===== config.mk =====
export PLATFORM = asap7
export DESIGN_NAME = mem_access_unit_flat
export DESIGN_NICKNAME = d
export VERILOG_FILES = /design/src/rtl/mem_access_unit_if.sv /design/src/rtl/mem_access_unit.sv /design/src/flat_wrapper.sv
export SDC_FILE = /design/constraint.sdc
export NUM_CORES = 1
export LEC_CHECK = 0
export ABC_AREA = 1
export BUFFER_PORTS_ARGS = -buffer_cell BUFx2_ASAP7_75t_R
export CORE_AREA = 1 1 19.2 19.4
export CORNER = TC
export DETAILED_ROUTE_END_ITERATION = 16
export DIE_AREA = 0 0 20.2 20.4
export HOLD_SLACK_MARGIN = 10.0
export PLACE_DENSITY = 0.6
export SLEW_MARGIN = 30
export SYNTH_ARGS = -nofsm -noshare
export SYNTH_HDL_FRONTEND = slang
export SYNTH_SLANG_ARGS = --single-unit
export TNS_END_PERCENT = 30

===== constraint.sdc =====
# times in ps, capacitances in fF
create_clock -name clk -period 240 [get_ports clk]
set_input_delay 0 -clock clk [delete_from_list [all_inputs] [get_ports clk]]
set_output_delay 0 -clock clk [all_outputs]
set_load 2 [all_outputs]

===== src/rtl/mem_access_unit_if.sv =====
// Memory-stage bus for mem_access_unit: pipeline control/operands, data-memory
// request/response, and the results returned to the pipeline.
interface mem_access_unit_if;
    logic        valid_in;
    logic        mem_read;
    logic        mem_write;
    logic [2:0]  funct3;
    logic [31:0] addr;
    logic [31:0] store_data;
    logic        dmem_resp;
    logic [31:0] dmem_rdata;
    logic        dmem_read;
    logic        dmem_write;
    logic [31:0] dmem_address;
    logic [3:0]  dmem_mbe;
    logic [31:0] dmem_wdata;
    logic        stall;
    logic        done;
    logic [31:0] load_data;
    logic        trap;

    modport master (
        input  valid_in, mem_read, mem_write, funct3, addr, store_data,
        input  dmem_resp, dmem_rdata,
        output dmem_read, dmem_write, dmem_address, dmem_mbe, dmem_wdata,
        output stall, done, load_data, trap
    );

    modport slave (
        output valid_in, mem_read, mem_write, funct3, addr, store_data,
        output dmem_resp, dmem_rdata,
        input  dmem_read, dmem_write, dmem_address, dmem_mbe, dmem_wdata,
        input  stall, done, load_data, trap
    );
endinterface


===== src/rtl/mem_access_unit.sv =====
// Load/store unit for the memory stage: validates alignment and funct3, issues
// one registered data-memory request, and formats the returned load word.
module mem_access_unit (
    input  logic              clk,
    input  logic              rst,
    mem_access_unit_if.master bus
);
    localparam logic [1:0] S_IDLE = 2'd0;
    localparam logic [1:0] S_BUSY = 2'd1;
    localparam logic [1:0] S_DONE = 2'd2;

    logic [1:0]  r_state;
    logic        r_read;
    logic        r_write;
    logic [31:0] r_address;
    logic [3:0]  r_mbe;
    logic [31:0] r_wdata;
    logic [2:0]  r_funct3;
    logic [1:0]  r_offset;
    logic [31:0] r_load_data;
    logic        r_done;

    logic        w_is_load;
    logic        w_is_store;
    logic        w_any_req;
    logic        w_illegal;
    logic        w_misaligned;
    logic        w_idle_req;
    logic        w_trap;
    logic        w_accept;
    logic [1:0]  w_size;
    logic [3:0]  w_mbe;
    logic [31:0] w_wdata;
    logic [31:0] w_lane;
    logic [31:0] w_load_fmt;

    assign w_is_load  = bus.mem_read & ~bus.mem_write;
    assign w_is_store = bus.mem_write & ~bus.mem_read;
    assign w_any_req  = bus.valid_in & (bus.mem_read | bus.mem_write);
    assign w_size     = bus.funct3[1:0];

    // Loads allow funct3 0,1,2,4,5; stores allow 0,1,2; both strobes is never legal.
    assign w_illegal = (bus.mem_read & bus.mem_write)
                     | (w_is_load  & ((bus.funct3 == 3'd3) || (bus.funct3[2:1] == 2'b11)))
                     | (w_is_store & (bus.funct3 > 3'd2));

    assign w_misaligned = ((w_size == 2'd2) && (bus.addr[1:0] != 2'b00))
                        || ((w_size == 2'd1) && bus.addr[0]);

    // Only IDLE looks at the inputs; in BUSY/DONE they still describe the held instruction.
    assign w_idle_req = (r_state == S_IDLE) & ~rst & w_any_req;
    assign w_trap     = w_idle_req & (w_illegal | w_misaligned);
    assign w_accept   = w_idle_req & ~w_illegal & ~w_misaligned;

    always_comb begin
        w_mbe = 4'b1111;
        case (w_size)
            2'd0:    w_mbe = 4'b0001 << bus.addr[1:0];
            2'd1:    w_mbe = 4'b0011 << bus.addr[1:0];
            default: w_mbe = 4'b1111;
        endcase
    end

    assign w_wdata = bus.store_data << {bus.addr[1:0], 3'b000};
    assign w_lane  = bus.dmem_rdata >> {r_offset, 3'b000};

    always_comb begin
        w_load_fmt = w_lane;
        case (r_funct3)
            3'd0:    w_load_fmt = {{24{w_lane[7]}}, w_lane[7:0]};
            3'd1:    w_load_fmt = {{16{w_lane[15]}}, w_lane[15:0]};
            3'd4:    w_load_fmt = {24'd0, w_lane[7:0]};
            3'd5:    w_load_fmt = {16'd0, w_lane[15:0]};
            default: w_load_fmt = w_lane;
        endcase
    end

    always_ff @(posedge clk) begin
        if (rst) begin
            r_state     <= S_IDLE;
            r_read      <= 1'b0;
            r_write     <= 1'b0;
            r_address   <= 32'd0;
            r_mbe       <= 4'd0;
            r_wdata     <= 32'd0;
            r_funct3    <= 3'd0;
            r_offset    <= 2'd0;
            r_load_data <= 32'd0;
            r_done      <= 1'b0;
        end else begin
            case (r_state)
                S_IDLE: begin
                    if (w_accept) begin
                        r_read    <= w_is_load;
                        r_write   <= w_is_store;
                        r_address <= {bus.addr[31:2], 2'b00};
                        r_mbe     <= w_mbe;
                        r_wdata   <= w_wdata;
                        r_funct3  <= bus.funct3;
                        r_offset  <= bus.addr[1:0];
                        r_state   <= S_BUSY;
                    end
                end
                S_BUSY: begin
                    if (bus.dmem_resp) begin
                        r_read  <= 1'b0;
                        r_write <= 1'b0;
                        if (r_read) begin
                            r_load_data <= w_load_fmt;
                        end
                        r_done  <= 1'b1;
                        r_state <= S_DONE;
                    end
                end
                S_DONE: begin
                    r_done  <= 1'b0;
                    r_state <= S_IDLE;
                end
                default: r_state <= S_IDLE;
            endcase
        end
    end

    assign bus.dmem_read    = r_read;
    assign bus.dmem_write   = r_write;
    assign bus.dmem_address = r_address;
    assign bus.dmem_mbe     = r_mbe;
    assign bus.dmem_wdata   = r_wdata;
    assign bus.load_data    = r_load_data;
    assign bus.done         = r_done;
    assign bus.trap         = w_trap;
    assign bus.stall        = ~rst & ((r_state == S_BUSY) | w_accept);
endmodule


===== src/flat_wrapper.sv =====
// flat-port wrapper written by rule: the top's interface ports become plain ports
module mem_access_unit_flat 
  (clk, rst, bus_valid_in, bus_mem_read, bus_mem_write, bus_funct3, bus_addr, bus_store_data, bus_dmem_resp, bus_dmem_rdata, bus_dmem_read, bus_dmem_write, bus_dmem_address, bus_dmem_mbe, bus_dmem_wdata, bus_stall, bus_done, bus_load_data, bus_trap);
  mem_access_unit_if bus_i ();
  input  logic clk;
  input  logic rst;
  input wire logic [$bits(bus_i.valid_in)-1:0] bus_valid_in;
  input wire logic [$bits(bus_i.mem_read)-1:0] bus_mem_read;
  input wire logic [$bits(bus_i.mem_write)-1:0] bus_mem_write;
  input wire logic [$bits(bus_i.funct3)-1:0] bus_funct3;
  input wire logic [$bits(bus_i.addr)-1:0] bus_addr;
  input wire logic [$bits(bus_i.store_data)-1:0] bus_store_data;
  input wire logic [$bits(bus_i.dmem_resp)-1:0] bus_dmem_resp;
  input wire logic [$bits(bus_i.dmem_rdata)-1:0] bus_dmem_rdata;
  output wire logic [$bits(bus_i.dmem_read)-1:0] bus_dmem_read;
  output wire logic [$bits(bus_i.dmem_write)-1:0] bus_dmem_write;
  output wire logic [$bits(bus_i.dmem_address)-1:0] bus_dmem_address;
  output wire logic [$bits(bus_i.dmem_mbe)-1:0] bus_dmem_mbe;
  output wire logic [$bits(bus_i.dmem_wdata)-1:0] bus_dmem_wdata;
  output wire logic [$bits(bus_i.stall)-1:0] bus_stall;
  output wire logic [$bits(bus_i.done)-1:0] bus_done;
  output wire logic [$bits(bus_i.load_data)-1:0] bus_load_data;
  output wire logic [$bits(bus_i.trap)-1:0] bus_trap;
  assign bus_i.valid_in = bus_valid_in;
  assign bus_i.mem_read = bus_mem_read;
  assign bus_i.mem_write = bus_mem_write;
  assign bus_i.funct3 = bus_funct3;
  assign bus_i.addr = bus_addr;
  assign bus_i.store_data = bus_store_data;
  assign bus_i.dmem_resp = bus_dmem_resp;
  assign bus_i.dmem_rdata = bus_dmem_rdata;
  assign bus_dmem_read = bus_i.dmem_read;
  assign bus_dmem_write = bus_i.dmem_write;
  assign bus_dmem_address = bus_i.dmem_address;
  assign bus_dmem_mbe = bus_i.dmem_mbe;
  assign bus_dmem_wdata = bus_i.dmem_wdata;
  assign bus_stall = bus_i.stall;
  assign bus_done = bus_i.done;
  assign bus_load_data = bus_i.load_data;
  assign bus_trap = bus_i.trap;
  mem_access_unit u_core (.clk(clk), .rst(rst), .bus(bus_i));
endmodule

=== Word level (Yosys, flattened, before mapping) ===
Index checks and enable logic that the tools add are counted.
Widths: inputs -> output; s select.

* Logic and storage cells: 75
* Memories: 0
* Latch bits: 0
* Flip-flop bits (word level): 108
* Bits of input ports: 105
* Output and inout port bits: 105
* Bits in writable memories: 0
* ROM bits: 0

* Add/subtract/negate cells: 0
* Eq/ne operators: 11
* Reduce and logical (&&, ||, !) cells: 15
* Shifts and indexed selects: 4
* $lt $le $gt $ge: 1
* Divide/modulo/power cells: 0
* Mux-type cells: 12
* Bitwise logic cells: 22
* $mul: 0

{| class="wikitable"
|+ Operator list
! kind !! count
|-
| $pmux 32 s4 || 1
|-
| $shl 32x5->32 || 1
|-
| $shr 32x5->32 || 1
|-
| $and 1x1->1 || 12
|-
| $pmux 4 s2 || 1
|-
| $eq 2x2->1 const B || 3
|-
| $eq 3x3->1 const B || 2
|-
| $pmux 1 s2 || 3
|-
| $reduce_and 2->1 || 3
|-
| $reduce_and 3->1 || 2
|-
| $reduce_bool 2->1 || 3
|-
| $not 1->1 || 5
|-
| $or 1x1->1 || 5
|-
| $eq 2x1->1 const B || 2
|-
| $logic_not 2->1 || 2
|-
| $mux 1 || 4
|-
| $mux 2 || 2
|-
| $pmux 2 s2 || 1
|-
| $shl 1x2->4 const A || 1
|-
| $shl 2x2->4 const A || 1
|-
| $eq 3x1->1 const B || 1
|-
| $eq 3x2->1 const B || 1
|-
| $gt 3x2->1 const B || 1
|-
| $logic_not 3->1 || 1
|-
| other kinds (4) || 6
|}

=== Longest topological paths before layout ===
Gate-level depths: netlist (run 1).

* Word-level depth: 10
* Gate-level depth with buffers: 11
* Depth with buffers taken out: 9

=== Worst setup path after synthesis (run 1) ===
OpenSTA, ideal clock, no wires.

* Path kind: register -> register
* Start point: reg u_core.r_offset[0]
* End point: reg u_core.r_load_data[18] (netlist: u_core.bus.load_data[18])
* Path buffers: 2
* Period minus slack after synthesis: 263.2 ps
* Path slack: -23.2 ps
* Setup time: 20.6 ps
* Arrival time: 242.6 ps
* Required time: 219.4 ps
* Cell stages (with the launch flop): 9
* Cell sequence: DFFHQNx1 > BUFx3 > OA21x2 > NOR2x1 > OAI21x1 > NAND2x1 > NOR2x2 > BUFx6f > AOI21x1

* Word-level cells in the longest chain between the ends: 2

{| class="wikitable"
|+ RTL lines
! item !! RTL line !! RTL
|-
| start: declaration || mem_access_unit.sv:19 || <nowiki>logic [1:0] r_offset;</nowiki>
|-
| start signal: assignment || mem_access_unit.sv:100 || <nowiki>r_offset <= bus.addr[1:0];</nowiki>
|-
| $shr 32x5->32 || mem_access_unit.sv:65 || <nowiki>assign w_lane = bus.dmem_rdata >> {r_offset, 3'b000};</nowiki>
|-
| $pmux 32 s4 || mem_access_unit.sv:69 || <nowiki>case (r_funct3)</nowiki>
|-
| end signal: assignment || mem_access_unit.sv:109 || <nowiki>r_load_data <= w_load_fmt;</nowiki>
|-
| end: declaration || mem_access_unit.sv:20 || <nowiki>logic [31:0] r_load_data;</nowiki>
|}

Every way passes these cells.
A chain may end at the register's enable or synchronous reset.

=== Worst setup path in the final report (run 1) ===
* Start point: reg u_core.r_state[0]
* End point: reg u_core.r_address[29] (netlist: u_core.bus.dmem_address[29])

* Word-level cells in the longest chain between the ends: 6

{| class="wikitable"
|+ RTL lines
! item !! RTL line !! RTL
|-
| start: declaration || mem_access_unit.sv:12 || <nowiki>logic [1:0] r_state;</nowiki>
|-
| start signal: assignment || mem_access_unit.sv:80 || <nowiki>r_state <= S_IDLE;</nowiki>
|-
| start signal: assignment || mem_access_unit.sv:101 || <nowiki>r_state <= S_BUSY;</nowiki>
|-
| start signal: assignment || mem_access_unit.sv:112 || <nowiki>r_state <= S_DONE;</nowiki>
|-
| $logic_not 2->1 (*) || mem_access_unit.sv:51, mem_access_unit.sv:91 ||
|-
| $and 1x1->1 (2 in series) || mem_access_unit.sv:51 || <nowiki>assign w_idle_req = (r_state == S_IDLE) & ~rst & w_any_req;</nowiki>
|-
| $and 1x1->1 (2 in series) || mem_access_unit.sv:53 || <nowiki>assign w_accept = w_idle_req & ~w_illegal & ~w_misaligned;</nowiki>
|-
| $reduce_and 2->1 (no line) (*) || - ||
|-
| end signal: assignment || mem_access_unit.sv:96 || <nowiki>r_address <= {bus.addr[31:2], 2'b00};</nowiki>
|-
| end: declaration || mem_access_unit.sv:15 || <nowiki>logic [31:0] r_address;</nowiki>
|}

Every way passes the cells marked *; elsewhere a longest branch is shown, timed or not.

==> metrics.md, run 1 <==
| Metric | Value |
|---|---|
| Fin Setup TNS | `-1224 ps` |
| DIE AREA | `412 µm²` |
| Util after Layout | `42.9%` |
| Yosys warnings | `1` |
| Sw power | `0.000360 W` |
| Post-DP HPWL | `1810 µm` |
| CORE AREA | `328 µm²` |
| Reg clk slew, reported paths | `32 ps` |
| Power per Cell Area | `8900 nW/µm²` |
| Placed Cells | `1132` |
| Vias | `8657` |
| Die Ht | `20.4 µm` |
| Setup Skew | `5.58 ps` |
| CP required | `297 ps` |
| PortBufs | `207` |
| Peak supply drop | `2690 µV` |
| Mapped Avg Cell Area | `0.123 µm²` |
| Total CTS buffers | `9` |
| DR WL M4 | `264 µm` |
| Largest net degree at the start of global routing | `63` |
| # setup viols final | `72` |
| Global-route wire length before repair | `4030 µm` |
| F_max | `3.77 GHz` |
| # nets final | `1424` |
| Worst Path Max Fanout | `15` |
| Comb power frac | `30.0%` |
| Leak pwr | `141 nW` |
| Worst Hold Class | `input pin to register` |
| Cell row count | `67` |
| Status | `complete, but fails checks` |
| CTS tree | `done` |
| Share of cells above drive strength 1 | `58.9%` |
| Reg power frac | `44.8%` |
| Worst Tran Pin Value | `187 ps` |
| Fin crit share | `110%` |
| Unrepaired setup endpoints after global routing | `yes` |
| DRT Wirelength | `2680 µm` |
| Failing checks | `setup timing` |
| Initial DRC Count | `115` |
| Fin area | `141 µm²` |
| Max cap viols | `0` |
| Overall power | `0.00125 W` |
| Clk sinks | `108` |
| Pint | `0.000894 W` |
| Netlist cell types | `32` |
| Vias in the first global route | `8238` |
| Grt ovf | `0` |
| PnR worst setup slack | `-25.1 ps` |
| Placed Area | `115 µm²` |
| Layout Cells excl Fill | `1456` |
| Nature of the critical path startpoint | `register` |
| Top Ports | `210` |
| Final ANT Viol Nets | `0` |
| Drt via density | `5.95` |
| N_diodes | `0` |
| Starting Density | `29.9%` |
| CP Data Arrival Time | `322 ps` |
| Clk network pwr share | `25.2%` |
| DRC viols | `0` |
| Area growth from synthesis to layout | `43.4%` |
| Gr usage total | `7.66%` |
| Final period demand of the worst path | `265 ps` |
| Headroom to the max-slew limit | `41.7%` |
| Clk root buf | `BUFx4` |
| Final hold vios | `0` |
| M3 WL | `1290 µm` |
| Setup CP Type | `register to register` |
| Bufs on Longest Clock Path | `2` |
| Die Span X | `20.2 µm` |
| Setup crit end kind | `register` |
| Post-Syn Instances | `800` |
| H-tree depth | `3` |
| Drt first pass iters | `2` |
| Switching share of power | `28.7%` |
| Synthesized flop and latch total | `108` |
| GP Congestion | `0.559` |
| Wl on M2 | `1020 µm` |
| Fin. max-slew vios | `0` |
| Clock Latency Late Sink | `69 ps` |
| Seq/Total Area, Yosys | `32.1%` |
| Routed WL per cell | `1.84 µm` |
| Post-Syn Area | `98.2 µm²` |
## layout make-up
type	count	area, µm²
multi-input combinational	504	54.2
tie	2	0.0875
inverter	131	6.01
clock buffer	14	1.78
sequential	108	31.5
timing repair buffer	563	43.4
tap	134	3.91
fill	1569	187
## per-stage QoR
stage               worst slack (ps)  hold WS, ps
floorplan                      -23.2         4.80
global route                   -33.1         10.6
finish                         -25.1         14.4
CTS                            -25.7        -20.4
detailed placement             -10.2         28.9
global placement               -8.72         28.7
## kinds of logic after synthesis
kind of cell / synth area share, %
buf+inv: 13.0
flops: 32.1
compound gates: 25.2
simple gates: 29.7
other cells: 0.0445
## timing repair
action / 4_1_cts / 5_1_grt
setup endpoints to repair: 97 / 105
hold buffers: 232 / 71
cloned: 1 / 0
gates resized for setup: 12 / 9
pin swaps: 5 / 4
hold endpoints to repair: 106 / 41
setup buffers: 6 / 1
## cells in the mapped netlist
master      n  area, µm²
AND2x2     48       4.20
AND2x4     39       5.69
AND3x1     15       1.31
AND4x1      1      0.102
AO21x1     64       5.60
AO221x1     5      0.729
AO32x1      8      0.933
AOI21x1    53       6.18
BUFx12f    11       2.89
BUFx2      32       2.33
BUFx3       3      0.262
BUFx4f      1      0.117
BUFx5       3      0.350
BUFx6f      6      0.875
DFFHQNx1  108       31.5
INVx1     124       5.42
INVx2       5      0.292
INVx4       1     0.0875
INVx5       1      0.102
NAND2x1    55       4.81
NAND2x2     2      0.292
NAND3x1     1      0.160
NOR2x1     34       2.97
NOR2x2     43       6.27
NOR3x2      1      0.292
OA211x2     1      0.117
OA21x2     36       3.67
OAI21x1    56       6.53
OAI22x1     7       1.02
OR2x2      16       1.40
OR3x1      19       1.66
TIELOx1     1     0.0437
## cells in the final DEF, fill, tap and decap left out, drive strengths merged
cell type	instances
AND2	87
OAI22	7
NOR2	77
NAND3	1
OR3	19
TIELO	2
AND3	15
AO221	5
NAND2	57
AOI21	53
OAI21	56
DFFHQN	108
OA21	36
AO21	64
OR2	16
OA211	1
NOR3	1
AO32	8
INV	131
AND4	1
BUF	577
## per-layer routing
layer	share of wire (%)	up-vias	track usage (%)
M7	0	-	0
M6	0	0	0
M3	48	492	15.3
M5	3.7	0	2.34
M4	9.9	102	2.93
M1	-	3550	-
M2	38	4513	16.8
## power groups by stage
stage	Combinational (W)	Sequential (W)	Clock [W]
final	0.000376	0.000562	0.000316
after global routing	0.000392	0.000562	0.000338
after CTS	0.000354	0.000562	0.000322
after detailed placement	0.000286	0.000586	0
after global placement	0.000285	0.000586	0
after floorplan	0.000219	0.000584	0
## state kept, by name, summed over array words and instances (netlist names)
register                 count
u_core.bus.dmem_wdata       32
u_core.bus.load_data        32
u_core.bus.dmem_address     30
u_core.bus.dmem_mbe          4
u_core.r_funct3              3
u_core.r_offset              2
u_core.r_state               2
u_core.bus.dmem_read         1
u_core.bus.dmem_write        1
u_core.bus.done              1
## worst paths after layout
check                                                     startpoint                                        to  slack (ps)  depth (start not counted)
worst max-delay path                  u_core.r_state[0]$_SDFFE_PP0P_  u_core.bus.dmem_address[29]$_SDFFE_PP0P_         -25                          7
worst min-delay path                                             rst       u_core.bus.dmem_mbe[1]$_SDFFE_PP0P_          14                          5
worst max register to register        u_core.r_state[0]$_SDFFE_PP0P_  u_core.bus.dmem_address[29]$_SDFFE_PP0P_         -25                          7
worst min register to register  u_core.bus.load_data[7]$_SDFFE_PP0P_      u_core.bus.load_data[7]$_SDFFE_PP0P_          66                          2
## worst max-delay path, cell delays in order (launching register included)
cell and delay (ps):
DFFHQNx1 67, AND4x1 33, AND2x2 25, NAND2x2 14, BUFx3 36, BUFx6f 34
AND2x2 28, NOR2x2 10
(Power assumes the default switching activity.)
==> run 2, diff against run 1 <==
--- a/config.mk
+++ b/config.mk
@@ -5,14 +5,13 @@
 export SDC_FILE = /design/constraint.sdc
 export NUM_CORES = 1
 export LEC_CHECK = 0
-export ABC_AREA = 1
 export BUFFER_PORTS_ARGS = -buffer_cell BUFx2_ASAP7_75t_R
-export CORE_AREA = 1 1 19.2 19.4
+export CORE_AREA = 1 1 18.1 18.3
 export CORNER = TC
 export DETAILED_ROUTE_END_ITERATION = 16
-export DIE_AREA = 0 0 20.2 20.4
+export DIE_AREA = 0 0 19.1 19.3
 export HOLD_SLACK_MARGIN = 10.0
-export PLACE_DENSITY = 0.6
+export PLACE_DENSITY = 0.61
 export SLEW_MARGIN = 30
 export SYNTH_ARGS = -nofsm -noshare
 export SYNTH_HDL_FRONTEND = slang
==> run 2 against run 1 <==
  * The flow still finishes with violations (setup timing)
  * Clock-buffer cell count decreased by 2
  * Maximum frequency decreased by 0.48%
  * Sequential power about the same
  * Register-to-register slack improved by 7 ps
  * Critical endpoint is now bus_trap
==> metrics.md, run 2 <==
| Metric | Value |
|---|---|
| Synthesized flop and latch total | `108 (unchanged)` |
| Yosys warnings | `1 (unchanged)` |
| Largest net degree at the start of global routing | `75 (+19%)` |
| Vias | `8482 (-2.0%)` |
| Setup Skew | `4.87 ps (-0.711 ps)` |
| Worst Path Max Fanout | `4 (-11)` |
| DR WL M4 | `272 µm (+3.0%)` |
| Setup CP Type | `register to output port` |
| Top cells by area, synth | `DFFHQNx1, OA211x2, AO21x1` |
| Final period demand of the worst path | `266 ps (+1.29 ps)` |
| GP Congestion | `0.545 (-2.5%)` |
| Setup crit end kind | `output port` |
| Starting Density | `29.8% (-0.15 points)` |
| Die Span X | `19.1 µm (-5.4%)` |
| M3 WL | `1290 µm (-0.39%)` |
| Most frequent cell after synthesis | `INVx1` |
| N_diodes | `0 (unchanged)` |
| Post-DP HPWL | `1790 µm (-1.0%)` |
| CP required | `240 ps (-57 ps)` |
| Leak pwr | `119 nW (-16%)` |
| Vias in the first global route | `7998 (-2.9%)` |
| Mapped Avg Cell Area | `0.118 µm² (-4.2%)` |
| Most frequent CP cell | `BUFx6f` |
| F_max | `3.75 GHz (-0.48%)` |
| Reg clk slew, reported paths | `32 ps (about the same)` |
| Overall power | `0.00121 W (-3.4%)` |
| Clk sinks | `108 (unchanged)` |
| Drt first pass iters | `4 (+2)` |
| PortBufs | `207 (unchanged)` |
| CTS tree | `done` |
| CP top delay family | `flip-flops` |
| Worst Tran Pin Value | `166 ps (-20.6 ps)` |
| Leading area contributor after synthesis | `DFFHQNx1` |
| Bufs on Longest Clock Path | `2 (unchanged)` |
| Peak supply drop | `2920 µV (+8.6%)` |
| Fin crit share | `111% (+0.54 points)` |
| Fin. max-slew vios | `0 (unchanged)` |
| Gr usage total | `8.61% (+0.95 points)` |
| Util after Layout | `42.7% (-0.18 points)` |
| DIE AREA | `369 µm² (-11%)` |
| PnR worst setup slack | `-26.4 ps (-1.29 ps)` |
| CP Buf/Inv Count | `3 (+1)` |
| Grt ovf | `0 (unchanged)` |
| Die Ht | `19.3 µm (-5.4%)` |
| Power per Cell Area | `9770 nW/µm² (+9.7%)` |
| Headroom to the max-slew limit | `48.1% (+6.4 points)` |
| Clock Latency Late Sink | `69 ps (about the same)` |
| Cell row count | `63 (-6.0%)` |
| CP Cell Sequence | `AND4x1, OA21x2, BUFx6f, BUFx12f, AND2x4, BUFx6f` |
| Commonest cells post-synth | `INVx1, DFFHQNx1, OA211x2` |
| Total CTS buffers | `9 (unchanged)` |
| Commonest cells after routing, fill and taps aside | `BUFx2, INVx1, DFFHQNx1` |
| Initial DRC Count | `249 (+120%)` |
| Clk root buf | `BUFx4` |
| Busiest grt layer | `M2` |
| CP peak stage delay | `60 ps (-7 ps)` |
| Unrepaired setup endpoints after global routing | `yes` |
| Share of cells above drive strength 1 | `56.1% (-2.8 points)` |
| Layout Cells excl Fill | `1296 (-11%)` |
| Main synth FF type | `DFFHQNx1` |
| Final hold vios | `0 (unchanged)` |
| Nature of the critical path startpoint | `register` |
| Status | `complete, but fails checks` |
| Routed WL per cell | `2.11 µm (+15%)` |
| Commonest non-fill, non-tap cell in the layout | `BUFx2` |
| Drt via density | `6.54 (+10%)` |
| Placed Cells | `1042 (-8.0%)` |
| # nets final | `1270 (-11%)` |
| DRT Wirelength | `2730 µm (+2.0%)` |
| # setup viols final | `86 (+19%)` |
| M4 Use GR | `2.27% (-0.67 points)` |
| Post-Syn Instances | `735 (-8.1%)` |
| Global-route wire length before repair | `4070 µm (+0.97%)` |
| Netlist cell types | `26 (-19%)` |
| Asr flop ratio synth | `0% (unchanged)` |
| Max cap viols | `0 (unchanged)` |
| Worst Hold Class | `input pin to register` |
| Area growth from synthesis to layout | `43.6% (about the same)` |
| Post-Syn Area | `86.4 µm² (-12%)` |
| Failing checks | `setup timing` |
| Setup slack at placement | `-7.58 ps (+2.63 ps)` |
| Fin Setup TNS | `-787 ps (+437 ps)` |
| CORE AREA | `290 µm² (-12%)` |
| Post-synth top area share | `36.4% (+4.4 points)` |
| M3 GRT Util | `17.1% (+1.8 points)` |
| Top Ports | `210 (unchanged)` |
| H-tree depth | `3 (unchanged)` |
| DRC viols | `0 (unchanged)` |
| Slowest CP cell | `DFFHQNx1` |
| M2 Usage GRT | `19.7% (+2.9 points)` |
| Seq/Total Area, Yosys | `36.4% (+4.4 points)` |
| Wl on M2 | `1040 µm (+1.7%)` |
| CP Data Arrival Time | `266 ps (-55 ps)` |
| Final ANT Viol Nets | `0 (unchanged)` |
==> run 2: cell count changes in the layout (fill, tap and decap cells not counted), sizes merged, moves of 9 or more <==
cell	change
AND2	-49
AO22	+16
AOI21	-26
AOI211	+9
BUF	-83
INV	+13
NAND2	-27
NOR2	-67
OA211	+73
OAI21	-46
OR2	-15
OR3	+34
OR4	+18
==> run 2: what timing repair did <==
action,4_1_cts,5_1_grt
cloned,0,2
pin swaps,2,34
hold buffers,213,18
setup buffers,3,3
gates resized for setup,10,3
endpoints found under the setup margin,26,71
endpoints found under the hold margin,103,18
==> run 2: worst reg2reg max path, stage delays in order, from the launching register on <==
cell and delay [ps]:
DFFHQNx1 60, AND4x1 38, BUFx3 21, OAI21x1 26, BUFx6f 39, OR3x1 38, OA211x2 35
==> run 2: path summary, 6_finish.rpt <==
kind                                                        startpoint                                        to  slack [ps]  cells after the start
worst max-delay path                    u_core.r_state[1]$_SDFFE_PP0P_                                  bus_trap         -26                      6
worst min-delay path                                       bus_addr[3]   u_core.bus.dmem_address[3]$_SDFFE_PP0P_          11                      5
worst max register to register          u_core.r_state[1]$_SDFFE_PP0P_  u_core.bus.dmem_address[15]$_SDFFE_PP0P_         -18                      6
worst min register to register  u_core.bus.dmem_wdata[30]$_SDFFE_PP0P_    u_core.bus.dmem_wdata[30]$_SDFFE_PP0P_          59                      1
==> run 2: routing by layer <==
layer / up-vias / share of wire, %
M1: 3343 / -
M2: 4438 / 38
M3: 574 / 47
M4: 127 / 10
M5: 0 / 4.8
M6: 0 / 0
M7: - / 0
==> run 2: stage by stage <==
| step | hold slack, ps | cell area, µm² |
|---|---|---|
| 2_1_floorplan | 3.61 | 86.6 |
| 4_1_cts | 6.50 | 122 |
| 5_1_grt | 10.6 | 124 |
| 3_3_place_gp | 28.1 | 104 |
| 6_report | 10.8 | 124 |
| 3_5_place_dp | 28.7 | 104 |
==> run 2: cells by family after synthesis <==
family / count (synthesis) / synth area share [%]
other: 1 / 0.0506
and+or+nand+nor: 168 / 17.5
buffers and inverters: 204 / 13.1
AOI/OAI and AO/OA: 254 / 32.9
DFF: 108 / 36.4
==> run 2: layout make-up <==
type / count / area (µm²)
Fill cell: 1419 / 166
Multi-Input combinational cell: 422 / 43.7
Timing Repair Buffer: 482 / 36.8
Sequential cell: 108 / 31.5
Inverter: 140 / 6.23
Tap cell: 126 / 3.67
Clock buffer: 12 / 1.55
Clock inverter: 4 / 0.452
Tie cell: 2 / 0.0875
==> run 2: power breakdown <==
group	total (W)	switching (W)	internal, W	leakage, nW
registers	0.000559	0.00000699	0.000552	23.8
clock network	0.000333	0.000199	0.000133	2.58
logic	0.000320	0.000153	0.000166	92.9
==> run 3, diff against run 2 <==
==> constraint.sdc (replaced) <==
# times in ps, capacitances in fF
create_clock -name clk -period 240 [get_ports clk]
set_input_delay 48 -clock clk [delete_from_list [all_inputs] [get_ports clk]]
set_output_delay 48 -clock clk [all_outputs]
set_load 2 [all_outputs]
==> run 3 against run 2 <==
  * The run still ends with setup timing unresolved
  * Combinational power decreased by 16%
  * Worst hold slack gained 3.8 ps
  * Setup slack lost 37 ps
  * Via count decreased by 13%
  * Global-route usage fell by 1.1 points
  * Clock skew down 0.96 ps
  * Sequential power about the same
  * Non-clock buffer count is 206 lower
  * Power decreased by 7.3%
  * Clock power decreased by 11%
  * Sequential cell count unchanged
  * Design area is 11% lower
==> metrics.md, run 3 (synthesized netlist as in run 2, its figures left out) <==
| Metric | Value |
|---|---|
| CP top delay family | `flip-flops` |
| Reg clk slew, reported paths | `30 ps (-2 ps)` |
| Commonest non-fill, non-tap cell in the layout | `BUFx2` |
| Drt first pass iters | `4 (unchanged)` |
| CP required | `192 ps (-48 ps)` |
| Fin Setup TNS | `-895 ps (-108 ps)` |
| Initial DRC Count | `165 (-34%)` |
| Top Ports | `210 (unchanged)` |
| DRT Wirelength | `2350 µm (-14%)` |
| Cell row count | `63 (unchanged)` |
| Max cap viols | `0 (unchanged)` |
| Setup Skew | `3.91 ps (-0.963 ps)` |
| Area growth from synthesis to layout | `27.7%` |
| Setup crit end kind | `output port` |
| Final period demand of the worst path | `303 ps (+36.6 ps)` |
| CP peak stage delay | `59 ps (about the same)` |
| Placed Cells | `1058 (+1.5%)` |
| PortBufs | `207 (unchanged)` |
| Power per Cell Area | `10200 nW/µm² (+4.2%)` |
| Hold Path Origin | `bus_store_data[6]` |
| Clk root buf | `BUFx4` |
| DIE AREA | `369 µm² (unchanged)` |
| Global-route wire length before repair | `3490 µm (-14%)` |
| Fin. max-slew vios | `0 (unchanged)` |
| Final ANT Viol Nets | `0 (unchanged)` |
| Gr usage total | `7.53% (-1.1 points)` |
| Worst hold slack | `14.6 ps (+3.81 ps)` |
| N_diodes | `0 (unchanged)` |
| Final hold vios | `0 (unchanged)` |
| # fillers | `1505 (+6.1%)` |
| Vias | `7373 (-13%)` |
| Share of cells above drive strength 1 | `46.5% (-9.6 points)` |
| Total CTS buffers | `9 (unchanged)` |
| Clock Latency Late Sink | `68 ps (about the same)` |
| GP Congestion | `0.559 (+2.6%)` |
| # nets final | `1064 (-16%)` |
| CORE AREA | `290 µm² (unchanged)` |
| H-tree depth | `3 (unchanged)` |
| Slowest CP cell | `DFFHQNx1` |
| Unrepaired setup endpoints after global routing | `yes` |
| Headroom to the max-slew limit | `49.5% (+1.4 points)` |
| Failing checks | `setup timing` |
| Largest net degree at the start of global routing | `75 (unchanged)` |
| Worst Path Max Fanout | `4 (unchanged)` |
| R2r setup slk | `-23 ps (-5 ps)` |
| Layout Cells excl Fill | `1088 (-16%)` |
| Commonest cells after routing, fill and taps aside | `BUFx2, INVx1, DFFHQNx1` |
| Fin area | `110 µm² (-11%)` |
| CTS tree | `done` |
| Clk sinks | `108 (unchanged)` |
| Drt via density | `6.78 (+3.5%)` |
| Util after Layout | `38.0% (-4.7 points)` |
| Routed WL per cell | `2.16 µm (+2.6%)` |
| PnR worst setup slack | `-63.0 ps (-36.6 ps)` |
| Fin crit share | `126% (+15 points)` |
| Starting Density | `29.8% (unchanged)` |
| Worst r2r src | `u_core.r_state[1]$_SDFFE_PP0P_` |
| Crit. Startpoint | `u_core.r_state[1]$_SDFFE_PP0P_` |
| Peak supply drop | `4150 µV (+42%)` |
| Worst Tran Pin Value | `161 ps (-4.58 ps)` |
| CP Buf/Inv Count | `2 (-1)` |
| Post-DP HPWL | `1770 µm (-1.0%)` |
| F_max | `3.30 GHz (-12%)` |
| Setup CP Type | `register to output port` |
| Status | `complete, but fails checks` |
| Leak pwr | `109 nW (-8.4%)` |
| Vias in the first global route | `6802 (-15%)` |
| CP Cell Sequence | `AND4x1, OA21x2, BUFx6f, AND2x4, BUFx6f` |
| Die Span X | `19.1 µm (unchanged)` |
| Worst Hold Class | `input pin to register` |
| Most frequent CP cell | `BUFx6f` |
| Nature of the critical path startpoint | `register` |
| Placed Area | `106 µm² (+1.5%)` |
| DRC viols | `0 (unchanged)` |
| CP Data Arrival Time | `255 ps (-11 ps)` |
| # setup viols final | `73 (-15%)` |
| Die Ht | `19.3 µm (unchanged)` |
| Grt ovf | `0 (unchanged)` |
| Bufs on Longest Clock Path | `2 (unchanged)` |
-- run 3: metal layers --
layer  share of wire (%)  GRT usage, %  wire, µm  up-vias
M1                     -             -         -     2929
M2                    40          17.3       949     3869
M3                    44          13.7      1030      450
M4                    10          3.16       238      125
M5                   5.8          2.88       136        0
M6                     0             0         0        0
M7                     0             0         0        -
-- run 3: worst register-to-register path: cells and delay by family (launching register included) --
family                 cells  stage delay (ps)
buffers and inverters      3               79
and+or+nand+nor            2               74
AOI/OAI and AO/OA          2               48
DFF                        1               59
-- run 3: what timing repair did --
| item | CTS | global route |
|---|---|---|
| cloned | 5 | 1 |
| setup buffers | 4 | 1 |
| endpoints found under the setup margin | 88 | 97 |
| gates resized for setup | 21 | 14 |
| pin swaps | 20 | 23 |
| hold endpoints to repair | 2 | 5 |
| hold buffers | 2 | 5 |
-- run 3: metrics by stage --
step	setup slack (ps)	total power, W
after floorplan	-28.8	0.000761
after global placement	-48.7	0.000835
after detailed placement	-49.8	0.000836
after CTS	-65.5	0.00112
after global routing	-76.1	0.00116
final	-63.0	0.00112
-- run 3: final timing paths --
kind	to	cells after the start
hold reg to reg	u_core.bus.dmem_wdata[26]$_SDFFE_PP0P_	1
setup / recovery	bus_trap	5
hold / removal	u_core.bus.dmem_wdata[6]$_SDFFE_PP0P_	4
setup reg to reg	u_core.bus.dmem_mbe[0]$_SDFFE_PP0P_	7
-- run 3: area by class of cell --
cell class	instances	area [µm²]	area share (%)
clock buffer	12	1.44	1.31
clock inverter	2	0.204	0.185
inverter	140	6.23	5.64
multi-input combinational	422	43.8	39.7
sequential	108	31.5	28.5
tap	126	3.67	3.33
tie	2	0.0875	0.0793
timing repair buffer	276	23.4	21.2
-- run 3: report_power, final --
group / internal [W] / switching, W
Combinational: 0.000131 / 0.000137
Sequential: 0.000552 / 0.00000629
Clock: 0.000116 / 0.000180
Total: 0.000800 / 0.000323
